**config.mk**
```make
export PLATFORM = asap7
export DESIGN_NAME = fir_mac_accumulator
export DESIGN_NICKNAME = d
export VERILOG_FILES = /design/src/rtl/fir_mac_accumulator_pkg.sv /design/src/rtl/fir_mac_accumulator_mult.sv /design/src/rtl/fir_mac_accumulator.sv
export SDC_FILE = /design/constraint.sdc
export NUM_CORES = 2
export LEC_CHECK = 0
export ABC_CLOCK_PERIOD_IN_PS = 2410
export BUFFER_PORTS_ARGS = -buffer_cell BUFx4_ASAP7_75t_R
export CAP_MARGIN = 5
export CORE_UTILIZATION = 40
export CORNER = WC
export DETAILED_ROUTE_END_ITERATION = 8
export PLACE_DENSITY = 0.62
export SLEW_MARGIN = 40
export SYNTH_ARGS = -nofsm -noshare
export SYNTH_HDL_FRONTEND = slang
export SYNTH_SLANG_ARGS = --single-unit
```
**constraint.sdc**
```tcl
# times in ps, capacitances in fF
create_clock -name clk -period 2410 [get_ports clk]
set_input_delay 482 -clock clk [delete_from_list [all_inputs] [get_ports clk]]
set_output_delay 482 -clock clk [all_outputs]
set_load 3 [all_outputs]
```
**src/rtl/fir_mac_accumulator_pkg.sv**
```systemverilog
// Shared definitions for the time-multiplexed FIR MAC stage.
// Q-format widths here are also used by the downstream shrink stage.
package fir_mac_accumulator_pkg;

   typedef enum logic [1:0] {
      ST_IDLE  = 2'd0,
      ST_MAC   = 2'd1,
      ST_DRAIN = 2'd2,
      ST_OUT   = 2'd3
   } state_t;

   localparam int DIN_W  = 24;
   localparam int COEF_W = 20;
   localparam int TAPS_N = 8;
   localparam int ACC_W  = 47;

   function automatic int acc_min(input int d, input int c, input int t);
      return d + c + $clog2(t);
   endfunction

endpackage

```
**src/rtl/fir_mac_accumulator_mult.sv**
```systemverilog
// Registered signed multiplier, one cycle latency.
// Kept separate so it maps cleanly onto a DSP block.
module fir_mac_accumulator_mult #(
   parameter int A_WIDTH = 24,
   parameter int B_WIDTH = 20
) (
   input  logic                              clk,
   input  logic                              rst,
   input  logic                              en,
   input  logic signed [A_WIDTH-1:0]         a,
   input  logic signed [B_WIDTH-1:0]         b,
   output logic signed [A_WIDTH+B_WIDTH-1:0] p,
   output logic                              p_valid
);

   always_ff @(posedge clk or posedge rst) begin
      if (rst) begin
         p       <= '0;
         p_valid <= 1'b0;
      end else begin
         p_valid <= en;
         if (en) p <= a * b;
      end
   end

endmodule

```
**src/rtl/fir_mac_accumulator.sv**
```systemverilog
// Time-multiplexed signed FIR: one multiplier, TAPS MAC cycles per sample,
// full-precision accumulator output with valid/ready handshakes.
module fir_mac_accumulator
   import fir_mac_accumulator_pkg::*;
#(
   parameter int DIN_WIDTH  = DIN_W,
   parameter int COEF_WIDTH = COEF_W,
   parameter int TAPS       = TAPS_N,
   parameter int ACC_WIDTH  = ACC_W
) (
   input  logic                    clk,
   input  logic                    rst,
   input  logic                    in_valid,
   output logic                    in_ready,
   input  logic [DIN_WIDTH-1:0]    in_data,
   input  logic                    coef_we,
   input  logic [$clog2(TAPS)-1:0] coef_addr,
   input  logic [COEF_WIDTH-1:0]   coef_data,
   output logic                    coef_wr_err,
   output logic                    out_valid,
   input  logic                    out_ready,
   output logic [ACC_WIDTH-1:0]    out_data,
   output logic                    busy
);

   localparam int AW = $clog2(TAPS);
   localparam int PW = DIN_WIDTH + COEF_WIDTH;
   localparam logic [AW-1:0] K_LAST = AW'(TAPS - 1);

   if (ACC_WIDTH < acc_min(DIN_WIDTH, COEF_WIDTH, TAPS)) begin : g_bad_acc
      $error("ACC_WIDTH too small for lossless accumulation");
   end
   if (TAPS < 2 || (TAPS & (TAPS - 1)) != 0) begin : g_bad_taps
      $error("TAPS must be a power of 2 and >= 2");
   end

   state_t                       state;
   logic [AW-1:0]                wr_ptr;
   logic [AW-1:0]                k;
   logic [AW-1:0]                rd_idx;
   logic signed [DIN_WIDTH-1:0]  dline [TAPS];
   logic signed [COEF_WIDTH-1:0] coef  [TAPS];
   logic signed [ACC_WIDTH-1:0]  acc;
   logic signed [PW-1:0]         prod;
   logic                         prod_vld;
   logic                         issue;

   // wr_ptr already points past the newest sample while in MAC
   assign rd_idx    = wr_ptr - AW'(1) - k;
   assign issue     = (state == ST_MAC);
   assign in_ready  = (state == ST_IDLE);
   assign out_valid = (state == ST_OUT);
   assign busy      = (state != ST_IDLE);
   assign out_data  = acc;

   fir_mac_accumulator_mult #(
      .A_WIDTH (DIN_WIDTH),
      .B_WIDTH (COEF_WIDTH)
   ) u_mult (
      .clk     (clk),
      .rst     (rst),
      .en      (issue),
      .a       (dline[rd_idx]),
      .b       (coef[k]),
      .p       (prod),
      .p_valid (prod_vld)
   );

   always_ff @(posedge clk or posedge rst) begin
      if (rst) begin
         state       <= ST_IDLE;
         wr_ptr      <= '0;
         k           <= '0;
         acc         <= '0;
         coef_wr_err <= 1'b0;
         for (int i = 0; i < TAPS; i++) begin
            dline[i] <= '0;
            coef[i]  <= '0;
         end
      end else begin
         coef_wr_err <= coef_we && (state != ST_IDLE);
         if (prod_vld) acc <= acc + ACC_WIDTH'(prod);
         unique case (state)
            ST_IDLE: begin
               if (coef_we) coef[coef_addr] <= coef_data;
               if (in_valid) begin
                  dline[wr_ptr] <= in_data;
                  wr_ptr        <= wr_ptr + AW'(1);
                  acc           <= '0;
                  k             <= '0;
                  state         <= ST_MAC;
               end
            end
            ST_MAC: begin
               k <= k + AW'(1);
               if (k == K_LAST) state <= ST_DRAIN;
            end
            ST_DRAIN: state <= ST_OUT;
            ST_OUT: if (out_ready) state <= ST_IDLE;
            default: state <= ST_IDLE;
         endcase
      end
   end

endmodule

```
==> results.sh <==
export IMPL_place_hpwl_mm=10.10
export IMPL_clk_latency_ps=155
export IMPL_fin_area_um2=678.7
export IMPL_clock_root_buffer="BUFx8"
export IMPL_synthArstFlopShare_pct=100.0
export IMPL_synthCells=4998
export IMPL_slowest_stage="FAx1"
export IMPL_diodes=0
export IMPL_m3WireLength_mm=6.348
export IMPL_grt_pass1_vias=38130
export IMPL_hold_buffers=0
export IMPL_dp_cells=5778
export IMPL_die_x_um=41.44
export IMPL_drt_m2_wl_mm=5.331
export IMPL_highest_layer="M6"
export IMPL_holdWs_ps=100.8
export IMPL_synth_cell_types=42
export IMPL_post_cts_resize_count=0
export IMPL_min_delay_path_class="flip-flop to flip-flop"
export IMPL_cpMostUsedCell="FAx1"
export IMPL_cts_buffer_depth=3
export IMPL_hold_viol=0
export IMPL_arrival_ps=2204
export IMPL_wirelength_mm=13.38
export IMPL_cp_max_fo=31
export IMPL_fp_dieArea_mm2=0.001717
export IMPL_cts_htree_levels=1
export IMPL_first_iter_violations=1010
export IMPL_clk_pin_slew_ps=24
export IMPL_place_congestion=0.5961
export IMPL_crit_required_ps=2523
export IMPL_die_height_um=41.44
export IMPL_firstDrtPassIters=4
export IMPL_cp_slowest_stage_delay_ps=115
export IMPL_cts_setup_buffers=0
export IMPL_post_route_drc_count=0
export IMPL_tightest_slew_ps=188.5
export IMPL_grt_max_degree=74
export IMPL_ant_nets=0
export IMPL_post_route_min_period_ps=2091
export IMPL_path_class="flip-flop to flip-flop"
export IMPL_routed_via_density=7.120
export IMPL_cp_start_kind="flip-flop"
export IMPL_rsz0062_at_grt="no"
export IMPL_wl_m4_mm=1.525
export IMPL_num_vias=41870
export IMPL_detail_route_wl_per_cell_um=2.276
export IMPL_synthDominantCellAreaShare_pct=27.60
export IMPL_final_cell_mix="INVx1, NAND2x1, FAx1"
export IMPL_nNetsFinal=6010
export IMPL_grt_pass1_wl_mm=21.09
export IMPL_ys_ff_latch=453
export IMPL_finalClockSkew_ps=19.36
export IMPL_maxCapViolCount=0
export IMPL_final_common_cell="INVx1"
export IMPL_ios=103
export IMPL_run_status="finished clean"
export IMPL_fmax_ghz=0.4783
export IMPL_cts_sinks=453
export IMPL_initial_core_util_pct=40.37
export IMPL_portBuffers=102
export IMPL_synthToLayoutAreaGrowth_pct=9.103
export IMPL_slew_violations=0
export IMPL_grt_usage_pct=9.418
export IMPL_setup_viol=0
export IMPL_drive_gt1_share_pct=34.73
export IMPL_synth_area_leaders="DFFASRHQNx1, FAx1, NAND2x1"
export IMPL_synth_largest_area_cell="DFFASRHQNx1"
export IMPL_cts_tree="built"
export IMPL_core_mm2=0.001541
export IMPL_rows=145
export IMPL_yosysWarnings=1
export IMPL_fin_crit_sh_pct=86.76
export IMPL_yosysSeqAreaShare_pct=27.60
export IMPL_fin_setup_tns_ps=0
export IMPL_nFillCells=7728
export IMPL_post_synth_cell_area_avg_um2=0.1245
export IMPL_synthFlopType="DFFASRHQNx1"
export IMPL_fin_cells=5880
export IMPL_cts_buffers=28
export IMPL_gr_total_overflow=0
export IMPL_post_dp_cell_area_um2=658.5
export IMPL_relSlewSlack_pct=41.09
export IMPL_syn_area_um2=622.1
export IMPL_setup_worst_path_end_class="flip-flop"
[Yosys cell counts, drive strengths merged (15+ instances only)]
cell type	instances
INV	930
NAND2	673
FA	462
AND2	456
DFFASRHQN	453
OA21	447
BUF	299
XNOR2	178
OA211	149
AND3	138
OR3	132
AO21	120
XOR2	114
MAJ	110
NOR2	92
OR2	81
OAI21	68
AOI21	19
AND4	15
[metrics by stage]
stage               utilization [%]  setup slack, ps
global route                  44.04            240.6
floorplan                         -            155.6
CTS                           43.49            312.2
detailed placement            42.73            320.9
finish                        44.04            319.1
global placement              41.98            338.7
[cell families after synthesis]
| family | Yosys count | share of synthesized area [%] |
|---|---|---|
| AOI/OAI and AO/OA | 839 | 14.34 |
| xor gates and xnor gates | 292 | 7.537 |
| adders and majority gates | 572 | 17.48 |
| buffers and inverters | 1229 | 10.14 |
| DFF | 453 | 27.60 |
| other | 1 | 0.007031 |
| and+or+nand+nor | 1612 | 22.90 |
[final cells by class]
type / count / area [um^2] / share of cell area (%)
Inverter: 930 / 40.88 / 6.023
Timing Repair Buffer: 315 / 36.67 / 5.402
Clock buffer: 38 / 10.10 / 1.489
Multi-Input combinational cell: 3315 / 387.3 / 57.06
Clock inverter: 13 / 1.677 / 0.2470
Sequential cell: 453 / 171.7 / 25.30
Tie cell: 453 / 19.81 / 2.919
Tap cell: 363 / 10.59 / 1.560
[routing by layer]
layer	track usage (%)	vias to the layer above
M1	-	14900
M6	0	0
M5	0.8307	2
M3	18.30	2377
M7	0	-
M4	2.533	126
M2	24.47	24470
[sequential cells by signal, summed over array words and instances (netlist names)]
register	count
k	3
dline	192
coef_wr_err	1
u_mult.p	44
state	2
out_data	47
wr_ptr	3
coef	160
u_mult.p_valid	1
[critical path, delay by kind of cell (launching register included)]
| family | cells | cell delay (ps) |
|---|---|---|
| flops | 1 | 93 |
| simple gates | 7 | 281 |
| buf+inv | 13 | 596 |
| fa+ha+maj | 8 | 618 |
| xor+xnor | 1 | 110 |
| compound gates | 7 | 327 |
[final timing paths]
path | start | endpoint | slack [ps] | cells past startpoint
max in group asynchronous | rst | dline[59] | 1703 | 7
min in group asynchronous | rst | coef[155] | 343 | 2
worst max-delay path | k[0] | u_mult.p[40] | 319 | 36
worst min register to register | coef[34] | coef[34] | 101 | 2
worst max register to register | k[0] | u_mult.p[40] | 319 | 36
worst min-delay path | coef[34] | coef[34] | 101 | 2
Power is not shown: default switching activity piles up to over one toggle a cycle in this logic, so the estimate is an artifact.
